$ cat src/rtl/mux_simples_pkg.sv
// Shared constants and helpers for the mux_simples data-select primitive.
package mux_simples_pkg;

    localparam int unsigned DEFAULT_WIDTH = 1;
    localparam int unsigned DEFAULT_CNT_W = 8;
    localparam int unsigned CALC_W        = 32;

    // Saturating increment: holds at max instead of wrapping.
    function automatic logic [CALC_W-1:0] sat_inc(
        input logic [CALC_W-1:0] count,
        input logic [CALC_W-1:0] max
    );
        return (count >= max) ? max : count + 32'd1;
    endfunction

endpackage

$ cat src/rtl/mux_simples_mux2_core.sv
// Purely combinational 2:1 select: y = s ? b : a.
module mux2_core
    import mux_simples_pkg::*;
#(
    parameter int unsigned WIDTH = DEFAULT_WIDTH
) (
    input  logic [WIDTH-1:0] a,
    input  logic [WIDTH-1:0] b,
    input  logic             s,
    output logic [WIDTH-1:0] y
);

    // Same-cycle select; no X-masking on s.
    always_comb begin
        y = s ? b : a;
    end

endmodule

$ cat src/rtl/mux_simples.sv
// 2:1 mux with combinational and registered outputs plus a select-activity
// monitor. Optional parity output y_par enabled by MUX_SIMPLES_PARITY_EN.
module mux_simples
    import mux_simples_pkg::*;
#(
    parameter int unsigned WIDTH = DEFAULT_WIDTH,
    parameter int unsigned CNT_W = DEFAULT_CNT_W
) (
    input  logic             clk,
    input  logic             reset,
    input  logic [WIDTH-1:0] a,
    input  logic [WIDTH-1:0] b,
    input  logic             s,
    output logic [WIDTH-1:0] y,
    output logic [WIDTH-1:0] y_q,
    output logic             sel_chg,
    output logic [CNT_W-1:0] sel_cnt
`ifdef MUX_SIMPLES_PARITY_EN
    ,
    output logic             y_par
`endif
);

    localparam logic [CALC_W-1:0] CNT_MAX = CALC_W'((64'd1 << CNT_W) - 64'd1);

    logic [WIDTH-1:0] data_d, data_q;
    logic             s_prev_d, s_prev_q;
    logic             sel_chg_d, sel_chg_q;
    logic [CNT_W-1:0] sel_cnt_d, sel_cnt_q;

    // Single select instance; the registered stage samples its output.
    mux2_core #(
        .WIDTH (WIDTH)
    ) u_core (
        .a (a),
        .b (b),
        .s (s),
        .y (y)
    );

    // Next-state: pipelined data, select history and saturating transition count.
    always_comb begin
        data_d    = y;
        s_prev_d  = s;
        sel_chg_d = (s != s_prev_q);
        sel_cnt_d = sel_cnt_q;
        if (sel_chg_d) begin
            sel_cnt_d = CNT_W'(sat_inc(CALC_W'(sel_cnt_q), CNT_MAX));
        end
    end

    // State registers, cleared asynchronously by reset.
    always_ff @(posedge clk or posedge reset) begin
        if (reset) begin
            data_q    <= '0;
            s_prev_q  <= 1'b0;
            sel_chg_q <= 1'b0;
            sel_cnt_q <= '0;
        end else begin
            data_q    <= data_d;
            s_prev_q  <= s_prev_d;
            sel_chg_q <= sel_chg_d;
            sel_cnt_q <= sel_cnt_d;
        end
    end

    assign y_q     = data_q;
    assign sel_chg = sel_chg_q;
    assign sel_cnt = sel_cnt_q;

`ifdef MUX_SIMPLES_PARITY_EN
    logic par_d, par_q;

    // Parity of the value being loaded into y_q, so both share one cycle of latency.
    always_comb begin
        par_d = ^data_d;
    end

    // Parity register, cleared with the rest of the pipeline.
    always_ff @(posedge clk or posedge reset) begin
        if (reset) begin
            par_q <= 1'b0;
        end else begin
            par_q <= par_d;
        end
    end

    assign y_par = par_q;
`endif

endmodule

$ cat config.mk
export PLATFORM = asap7
export DESIGN_NAME = mux_simples
export DESIGN_NICKNAME = d
export VERILOG_FILES = /design/src/rtl/mux_simples_pkg.sv /design/src/rtl/mux_simples_mux2_core.sv /design/src/rtl/mux_simples.sv
export SDC_FILE = /design/constraint.sdc
export NUM_CORES = 1
export LEC_CHECK = 0
export ABC_AREA = 1
export BUFFER_PORTS_ARGS = -buffer_cell BUFx2_ASAP7_75t_R
export CORE_MARGIN = 1
export CORE_UTILIZATION = 40
export CORNER = TC
export DETAILED_ROUTE_END_ITERATION = 16
export GPL_ROUTABILITY_DRIVEN = 0
export PLACE_DENSITY = 0.67
export SLEW_MARGIN = 20
export SYNTH_ARGS = -nofsm -noshare
export SYNTH_HDL_FRONTEND = slang
export SYNTH_SLANG_ARGS = --single-unit
$ cat constraint.sdc
# times in ps, capacitances in fF
create_clock -name clk -period 250 [get_ports clk]
set_input_delay 37.5 -clock clk [delete_from_list [all_inputs] [get_ports clk]]
set_output_delay 37.5 -clock clk [all_outputs]
set_load 3 [all_outputs]
==> results of run 1 <==
## state kept, by name (all words and copies together), names as in the netlist
register and flops:
sel_cnt 8, s_prev_q 1, sel_chg 1, y_q 1
## per-layer routing
| layer | part of all wire (%) | up-vias |
|---|---|---|
| M1 | - | 248 |
| M2 | 38 | 333 |
| M3 | 50 | 21 |
| M4 | 6.5 | 9 |
| M5 | 5.2 | 0 |
| M6 | 0 | 0 |
| M7 | 0 | - |
## worst register-to-register path, delay by kind of cell, from the launching register on
| kind | cells | stage delay [ps] |
|---|---|---|
| flip-flops | 1 | 85 |
| AND/OR/NAND/NOR | 5 | 117 |
## power by group through the flow
stage | logic (W) | clock network, W | registers, W
2_1_floorplan | 0.000118 | 0 | 0.0000999
3_3_place_gp | 0.000153 | 0 | 0.0000992
3_5_place_dp | 0.000152 | 0 | 0.000100
4_1_cts | 0.000154 | 0.0000485 | 0.0000983
5_1_grt | 0.000160 | 0.0000501 | 0.0000997
6_report | 0.000153 | 0.0000481 | 0.0000980
## logic make-up after synthesis
logic type / count (synthesis) / synth area share (%)
flip-flops: 11 / 42.62
AO/OA/AOI/OAI: 8 / 8.942
buffers and inverters: 13 / 5.812
XOR/XNOR: 5 / 8.197
AND/OR/NAND/NOR: 28 / 33.98
other: 1 / 0.4471
## stage by stage
step	power, W	utilization, %	setup WS, ps	area, um2
global placement	0.0002520	52.14	33.98	12.45
floorplan	0.0002184	-	40.00	10.22
CTS	0.0003010	54.21	28.74	12.95
global route	0.0003098	54.21	20.71	12.95
detailed placement	0.0002524	52.14	28.65	12.45
finish	0.0002992	54.21	28.55	12.95
## synth_stat cells
cell type | count | area share [%]
AO21x1 | 2 | 1.8
XOR2x2 | 4 | 6.6
NOR2x1 | 9 | 8.0
OAI21x1 | 3 | 3.6
AOI21x1 | 3 | 3.6
NAND3x1 | 3 | 4.9
DFFASRHQNx1 | 11 | 43
INVx1 | 13 | 5.8
NAND3x2 | 1 | 3.0
XNOR2x2 | 1 | 1.6
NOR2x2 | 2 | 3.0
NAND2x2 | 2 | 3.0
NOR3x1 | 3 | 4.9
AND2x2 | 1 | 0.89
NAND2x1 | 7 | 6.3
TIEHIx1 | 1 | 0.45
## cell usage in the layout, fill, tap and decap left out, drive strengths merged
cell	Yosys	layout
NAND2	9	9
INV	13	13
DFFASRHQN	11	11
NOR3	3	3
BUF	0	21
OAI21	3	3
NOR2	11	11
AOI21	3	3
XNOR2	1	1
AO21	2	2
NAND3	4	4
TIEHI	1	11
XOR2	4	4
AND2	1	1
## worst paths after layout
kind,endpoint,cells after the start
setup / recovery,sel_cnt[4],5
hold / removal,sel_cnt[1],2
setup reg to reg,sel_cnt[4],5
hold reg to reg,sel_cnt[7],1
max in group asynchronous,sel_cnt[3],2
min in group clk,y_q,2
## cell type report
type / count / area, um2 / share of cell area [%]
timing repair buffer: 17 / 1.254 / 9.685
tie: 11 / 0.4811 / 3.716
inverter: 13 / 0.5686 / 4.392
multi-input combinational: 41 / 5.001 / 38.63
sequential: 11 / 4.170 / 32.21
clock buffer: 4 / 0.4228 / 3.266
tap: 36 / 1.050 / 8.108
==> out/qor.txt, run 1 <==
clock root cell: BUFx2
vias: 611
Final period util: 88.58%
Tightest Hold Check Type: in2async
number of core rows: 18
worst path buffer plus inverter count: 0
CP dominant cell by count: NOR2x2
part of the power in registers: 32.7%
I/O Buffers: 15
Cell Count, Final, Fillers Out: 133
Max Slew Vio Count: 0
Sw Share: 44.97%
P_leak: 7.409 nW
CTS buffer count: 3
worst endpoint required time: 273 ps
slowest CP cell: DFFASRHQNx1
share of cells above drive strength 1: 32.99%
MaxCap Viol Count: 0
hold_buf cts: 1
Initial Util: 40.96%
# fillers: 130
clock skew: 3.840 ps
GRT overflow: 0
largest net degree at the start of global routing: 12
worst hold margin: 11.94 ps
WL/cell: 1.150 um
GRT Total Usage: 4.340%
Nets: 103
M4 Usage GRT: 1.871%
Worst-path clk slew: 25 ps
wire length on M2: 58 um
total wire length after detailed routing: 153 um
GR Util M3: 8.473%
I/O Pins: 16
DRC: 0
Clock power frac: 16.1%
vias in the first global route: 599
Crit path max-delay family: simple AND/OR/NAND/NOR gates
first-pass iteration count of the detailed router: 1
worst slew pin tran: 92.86 ps
Clock Latency Late Sink: 42 ps
gr busiest metal: M3
count of final hold-check violations: 0
Critical Path Fanout Max: 5
Power Dens Cells: 23110 nW/um2
Synth cell types: 16
Setup-failing EPs final: 0
Synth Register Bits: 11
Iteration-0 DRC Markers: 0
Placed Cells: 128
Die H: 6.945 um
core area: 23.88 um2
worst reg2reg setup slack: 29 ps
antenna fix cells: 0
# clock sinks: 11
width of the die: 6.945 um
Comb power frac: 51.2%
CTS H-tree lvls: 1
post-route ant nets: 0
M4 Wirelength: 10 um
crit path DAT: 244 ps
CTS resizes: 0
status: finished, final reports clean
Worst Path Class, Setup: reg2reg
syn avg cell area: 0.1482 um2
Seq/Total Area, Yosys: 42.62%
DIE AREA: 48.23 um2
Post-CTS Setup Repair Bufs: 0
number of buffers on the longest clock path: 2
R2R Path Start: sel_cnt[1]
Syn-to-layout area delta: 32.34%
Crit. End Element: register
CP Launch Type: register
Max IR drop VDD: 8.255 mV
internal power: 0.0001647 W
max frequency: 4.516 GHz
cell area after synthesis: 9.783 um2
HPWL after DPL: 123.4 um
slowest cell delay on critical path: 85 ps
M3 Wirelength: 76 um
crit path cell chain: NOR2x2 -> NAND2x2 -> NOR2x2 -> NAND3x2 -> NAND2x1
setup TNS: 0 ps
yosys warns: 1
Global Route M2 Usage: 8.034%
first-pass GRT wire length: 258 um
CTS tree: done
DR vias/cell: 4.594
Slew headroom: 70.98%
fin crit period: 221.4 ps
P_sw: 0.0001346 W
Post-Synthesis Cells: 66
CP Launch Point: sel_cnt[1]
RSZ-0062 raised after global routing: no
(Power assumes the default switching activity.)
==> inputs of run 2 (changes only) <==
Clock period 250 ps to 230 ps, I/O delays scaled along.
==> run 2 against run 1 <==
Net effect:
- final cell count is 2.3% higher
- worst setup slack worse by 13 ps
- cell area is 1.0% higher
- count of clock-buffer cells in the layout stayed put
- power is 6.8% higher
- worst hold slack worse by 2.2 ps
==> out/qor.txt, run 2 (same netlist as run 1, synthesis figures left out) <==
Power Dens Cells: 24440 nW/um2 (+5.7%)
HPWL after DPL: 136.6 um (+11%)
worst endpoint required time: 196 ps (-77 ps)
FF-to-FF path depth: 4 (-1)
CTS H-tree lvls: 1 (unchanged)
count of final hold-check violations: 0 (unchanged)
worst reg2reg setup slack: 24 ps (-5 ps)
Syn-to-layout area delta: 33.68%
Iteration-0 DRC Markers: 13 (+13)
Setup-failing EPs final: 0 (unchanged)
M4 Usage GRT: 1.786% (-0.085 points)
# clock sinks: 11 (unchanged)
crit path DAT: 180 ps (-64 ps)
MaxCap Viol Count: 0 (unchanged)
I/O Buffers: 15 (unchanged)
fin area: 13.08 um2 (+1.0%)
first-pass iteration count of the detailed router: 2 (+1)
Critical Path Fanout Max: 3 (-2)
clock skew: 3.259 ps (-0.5806 ps)
Nets: 106 (+2.9%)
largest net degree at the start of global routing: 12 (unchanged)
Initial Util: 40.96% (unchanged)
dpl cell area: 12.71 um2 (+2.1%)
first-pass GRT wire length: 267 um (+3.5%)
total wire length after detailed routing: 154 um (+0.65%)
Max IR drop VDD: 8.571 mV (+3.8%)
status: finished, final reports clean
P_leak: 7.510 nW (+1.4%)
Worst-path clk slew: 21 ps (-3 ps)
R2R Path Start: s_prev_q
DRC: 0 (unchanged)
DIE AREA: 48.23 um2 (unchanged)
slowest cell delay on critical path: 71 ps (-15 ps)
I/O Pins: 16 (unchanged)
commonest non-fill, non-tap cell in the layout: BUFx2
max frequency: 4.668 GHz
CTS tree: done
antenna fix cells: 0 (unchanged)
Tightest Hold Check Type: in2async
DR vias/cell: 4.566 (-0.61%)
post-route ant nets: 0 (unchanged)
WL/cell: 1.132 um (-1.6%)
Global Route M2 Usage: 8.359% (+0.33 points)
worst slew pin tran: 88.30 ps (-4.561 ps)
number of core rows: 18 (unchanged)
slowest CP cell: DFFASRHQNx1
width of the die: 6.945 um (unchanged)
setup TNS: 0 ps (unchanged)
GR Util M3: 8.668% (+0.19 points)
Clock Latency Late Sink: 40 ps (-2 ps)
GRT overflow: 0 (unchanged)
Crit. End Element: primary output
gr busiest metal: M3
reg2reg end: sel_cnt[1]
GRT Total Usage: 4.356% (+0.016 points)
Final period util: 93.15%
core area: 23.88 um2 (unchanged)
RSZ-0062 raised after global routing: no
Worst Path Class, Setup: reg2out
CP Launch Type: register
worst path buffer plus inverter count: 3 (+3)
Die H: 6.945 um (unchanged)
Slew headroom: 72.41% (+1.4 points)
most frequent cells in the layout: BUFx2, INVx1, DFFASRHQNx1, TIEHIx1, NOR2x1
share of cells above drive strength 1: 35.00% (+2.0 points)
Crit path max-delay family: flip-flops
vias in the first global route: 662 (+11%)
crit path cell chain: BUFx3 -> INVx1 -> BUFx2
max reg flops: 8 (unchanged)
number of buffers on the longest clock path: 2 (unchanged)
clock root cell: BUFx2
vias: 621 (+1.6%)
Max Slew Vio Count: 0 (unchanged)
CTS buffer count: 3 (unchanged)
fin crit period: 214.2 ps
## run 2: worst max path at each step
| stage | cells past startpoint | endpoint | slack, ps | startpoint |
|---|---|---|---|---|
| final | 3 | sel_cnt[0] | 16 | sel_cnt[0] |
| after global routing | 3 | sel_cnt[0] | 10 | sel_cnt[0] |
| after CTS | 3 | sel_cnt[0] | 14 | sel_cnt[0] |
| after detailed placement | 4 | sel_cnt[1] | 24 | s_prev_q |
| after global placement | 4 | sel_cnt[1] | 29 | s_prev_q |
| after floorplan | 5 | sel_cnt[4] | 20 | sel_cnt[3] |
## run 2: stage by stage
step / setup WS (ps) / utilization (%) / instances / hold slack [ps] / power, W
after floorplan: 20.00 / - / 76 / 24.12 / 0.0002374
after global placement: 28.60 / 53.24 / 131 / 46.67 / 0.0002855
after detailed placement: 24.46 / 53.24 / 131 / 47.09 / 0.0002875
after CTS: 14.35 / 54.76 / 136 / 10.88 / 0.0003226
after global routing: 9.597 / 54.76 / 136 / 11.77 / 0.0003329
final: 15.76 / 54.76 / 136 / 9.718 / 0.0003197
## run 2: area by class of cell
class                      instances  area [um2]
tie                               11      0.4811
timing repair buffer              20       1.516
tap                               36       1.050
multi-input combinational         41       5.001
fill                             153       10.80
clock buffer                       4      0.2916
inverter                          13      0.5686
sequential                        11       4.170
## run 2: repair_timing
item	4_1_cts	5_1_grt
setup buffers	0	0
gates resized for setup	0	0
hold buffers	1	0
hold endpoints to repair	1	0
## run 2: layer usage
layer	routed length, um	vias to the layer above
M1	-	254
M2	55	332
M3	76	25
M4	13	10
M5	8	0
M6	0	0
M7	0	-
## run 2: where the power goes
group	total [W]	internal, W	switching (W)
combinational	0.000183	0.0000755	0.000107
clock	0.0000358	0.0000176	0.0000182
sequential	0.000101	0.0000813	0.0000197
total	0.000320	0.000174	0.000145
==> inputs of run 3 (changes only) <==
Settings changed: ABC_AREA 1 to unset, PLACE_DENSITY 0.67 to 0.68.
==> run 3 against run 2 <==
Net effect:
- maximum frequency grew 1.0%
- count of clock-buffer cells in the layout did not move
- first-iteration DRC count down 92%
- sequential power up 6%
- via count grew 0.81%
- flip-flop and latch count unchanged
- power down 4.0%
- highest routed layer unchanged
==> out/qor.txt, run 3 <==
vias: 626 (+0.81%)
width of the die: 6.546 um (-5.7%)
Final period util: 92.23% (-0.92 points)
commonest non-fill, non-tap cell in the layout: BUFx2
total wire length after detailed routing: 145 um (-5.8%)
worst reg2reg setup slack: 18 ps (-6 ps)
FF-to-FF path depth: 3 (-1)
Synth Flop Type: DFFASRHQNx1
RSZ-0062 raised after global routing: no
Iteration-0 DRC Markers: 1 (-12)
setup TNS: 0 ps (unchanged)
Synth cell types: 18 (+2)
GR Util M3: 9.351% (+0.68 points)
post-synth top area cell: DFFASRHQNx1
vias in the first global route: 632 (-4.5%)
Initial Util: 42.70% (+1.7 points)
number of buffers on the longest clock path: 2 (unchanged)
post-route ant nets: 0 (unchanged)
largest net degree at the start of global routing: 12 (unchanged)
Max IR drop VDD: 6.702 mV (-22%)
most frequent cells in the layout: BUFx2, INVx1, DFFASRHQNx1, TIEHIx1, AO21x1
status: finished, final reports clean
share of cells above drive strength 1: 36.67% (+1.7 points)
R2R Path Start: sel_cnt[2]
DR vias/cell: 5.131 (+12%)
CP Launch Type: register
reg2reg end: sel_cnt[6]
cell area after synthesis: 8.267 um2 (-15%)
Nets: 96 (-9.4%)
slowest CP cell: DFFASRHQNx1
Critical Path Fanout Max: 7 (+4)
slowest cell delay on critical path: 67 ps (-4 ps)
CTS tree: done
Synth Register Bits: 11 (unchanged)
FFs w/ async S/R, synth: 100.0% (unchanged)
# clock sinks: 11 (unchanged)
max frequency: 4.714 GHz (+1.0%)
antenna fix cells: 0 (unchanged)
clock root cell: BUFx2
core area: 19.36 um2 (-19%)
Tightest Hold Check Type: in2async
GRT overflow: 0 (unchanged)
max reg flops: 8 (unchanged)
Power Dens Cells: 26940 nW/um2 (+10%)
Syn-to-layout area delta: 37.74%
P_leak: 6.644 nW (-12%)
CTS H-tree lvls: 1 (unchanged)
clock skew: 2.308 ps (-0.9508 ps)
Crit. End Element: register
synth top area cells: DFFASRHQNx1, NOR3x1, AO21x1, INVx1, OR4x1
Final Util: 58.81% (+4.0 points)
I/O Pins: 16 (unchanged)
Post-synth top cells: INVx1, DFFASRHQNx1, AO21x1
syn avg cell area: 0.1476 um2 (-0.41%)
Setup-failing EPs final: 0 (unchanged)
top-count cell post-synth: INVx1
Die H: 6.546 um (-5.7%)
Seq/Total Area, Yosys: 50.44% (+7.8 points)
worst slew pin tran: 92.08 ps (+3.785 ps)
first-pass GRT wire length: 247 um (-7.5%)
Worst-path clk slew: 21 ps (about the same)
Global Route M2 Usage: 8.447% (+0.087 points)
Worst Path Class, Setup: reg2reg
Yosys top cell area share: 50.44% (+7.8 points)
first-pass iteration count of the detailed router: 2 (unchanged)
count of final hold-check violations: 0 (unchanged)
WL/cell: 1.189 um (+5.0%)
DRC: 0 (unchanged)
CTS resizes: 0 (unchanged)
number of core rows: 16 (-2)
Post-Synthesis Cells: 56 (-15%)
yosys warns: 1 (unchanged)
Max Slew Vio Count: 0 (unchanged)
DIE AREA: 42.85 um2 (-11%)
I/O Buffers: 15 (unchanged)
Slew headroom: 71.22% (-1.2 points)
GRT Total Usage: 4.743% (+0.39 points)
MaxCap Viol Count: 0 (unchanged)
Clock Latency Late Sink: 40 ps (about the same)
crit path cell chain: OR4x1 -> OR5x1 -> OA21x2
M4 Usage GRT: 2.400% (+0.61 points)
HPWL after DPL: 119 um (-13%)
CTS buffer count: 3 (unchanged)
gr busiest metal: M3
fin crit period: 212.1 ps (-2.117 ps)
worst endpoint required time: 266 ps (+70 ps)
crit path DAT: 248 ps (+68 ps)
run 3: cell types whose count changed after synthesis, sizes merged, moves of 2 or more:
| cell | previous run | this run |
|---|---|---|
| OAI21 | 3 | 0 |
| OR2 | 0 | 2 |
| AOI21 | 3 | 1 |
| NAND2 | 9 | 1 |
| XOR2 | 4 | 1 |
| OR5 | 0 | 2 |
| NOR2 | 11 | 3 |
| NAND3 | 4 | 0 |
| AO21 | 2 | 6 |
| OA21 | 0 | 3 |
| OR4 | 0 | 4 |
run 3: worst max-delay path by stage:
stage	start	cells past startpoint	end
6_report	sel_cnt[2]	3	sel_cnt[6]
5_1_grt	sel_cnt[2]	3	sel_cnt[6]
4_1_cts	sel_cnt[2]	3	sel_cnt[6]
3_5_place_dp	sel_cnt[2]	3	sel_cnt[6]
3_3_place_gp	sel_cnt[2]	3	sel_cnt[6]
2_1_floorplan	sel_cnt[0]	4	sel_cnt[6]
run 3: worst max-delay path: cells and delay by family (launching register included):
family           cells  cell delay, ps
AND/OR/NAND/NOR      2             121
flip-flops           1              67
AO/OA/AOI/OAI        1              19
run 3: metal layers:
| layer | vias up | wire length, um |
|---|---|---|
| M7 | - | 0 |
| M6 | 0 | 0 |
| M5 | 0 | 8 |
| M4 | 12 | 14 |
| M3 | 45 | 70 |
| M2 | 330 | 52 |
| M1 | 239 | - |
run 3: timing repair:
item | 4_1_cts | 5_1_grt
hold buffers | 1 | 0
hold endpoints to repair | 1 | 0
endpoints found under the setup margin | 0 | 0
setup buffers | 0 | 0
run 3: power breakdown:
group          leakage (nW)  internal [W]  switching [W]
logic                  4.38     0.0000754      0.0000885
clock network         0.273     0.0000176      0.0000187
registers              1.99     0.0000873      0.0000193
run 3: area by class of cell:
class                      instances  area [um2]
timing repair buffer              21       1.604
sequential                        11       4.170
tie                               11      0.4811
clock buffer                       4      0.2916
fill                             114       7.975
tap                               32      0.9331
inverter                          13      0.6124
multi-input combinational         30       3.295
run 3: cell families after synthesis:
group | share of synthesized area (%)
compound gates | 11.46
simple gates | 24.34
xor+xnor | 4.056
buf+inv | 9.171
flops | 50.44
other cells | 0.5291
run 3: per-stage QoR:
stage	worst slack (ps)	hold WS (ps)	power (W)	area, um2	std cells
2_1_floorplan	16.51	24.12	0.0002218	8.704	66
3_3_place_gp	24.48	44.74	0.0002701	11.02	117
3_5_place_dp	21.54	45.11	0.0002732	11.02	117
4_1_cts	19.01	11.46	0.0003094	11.39	122
5_1_grt	13.75	13.19	0.0003191	11.39	122
6_report	17.88	11.21	0.0003068	11.39	122
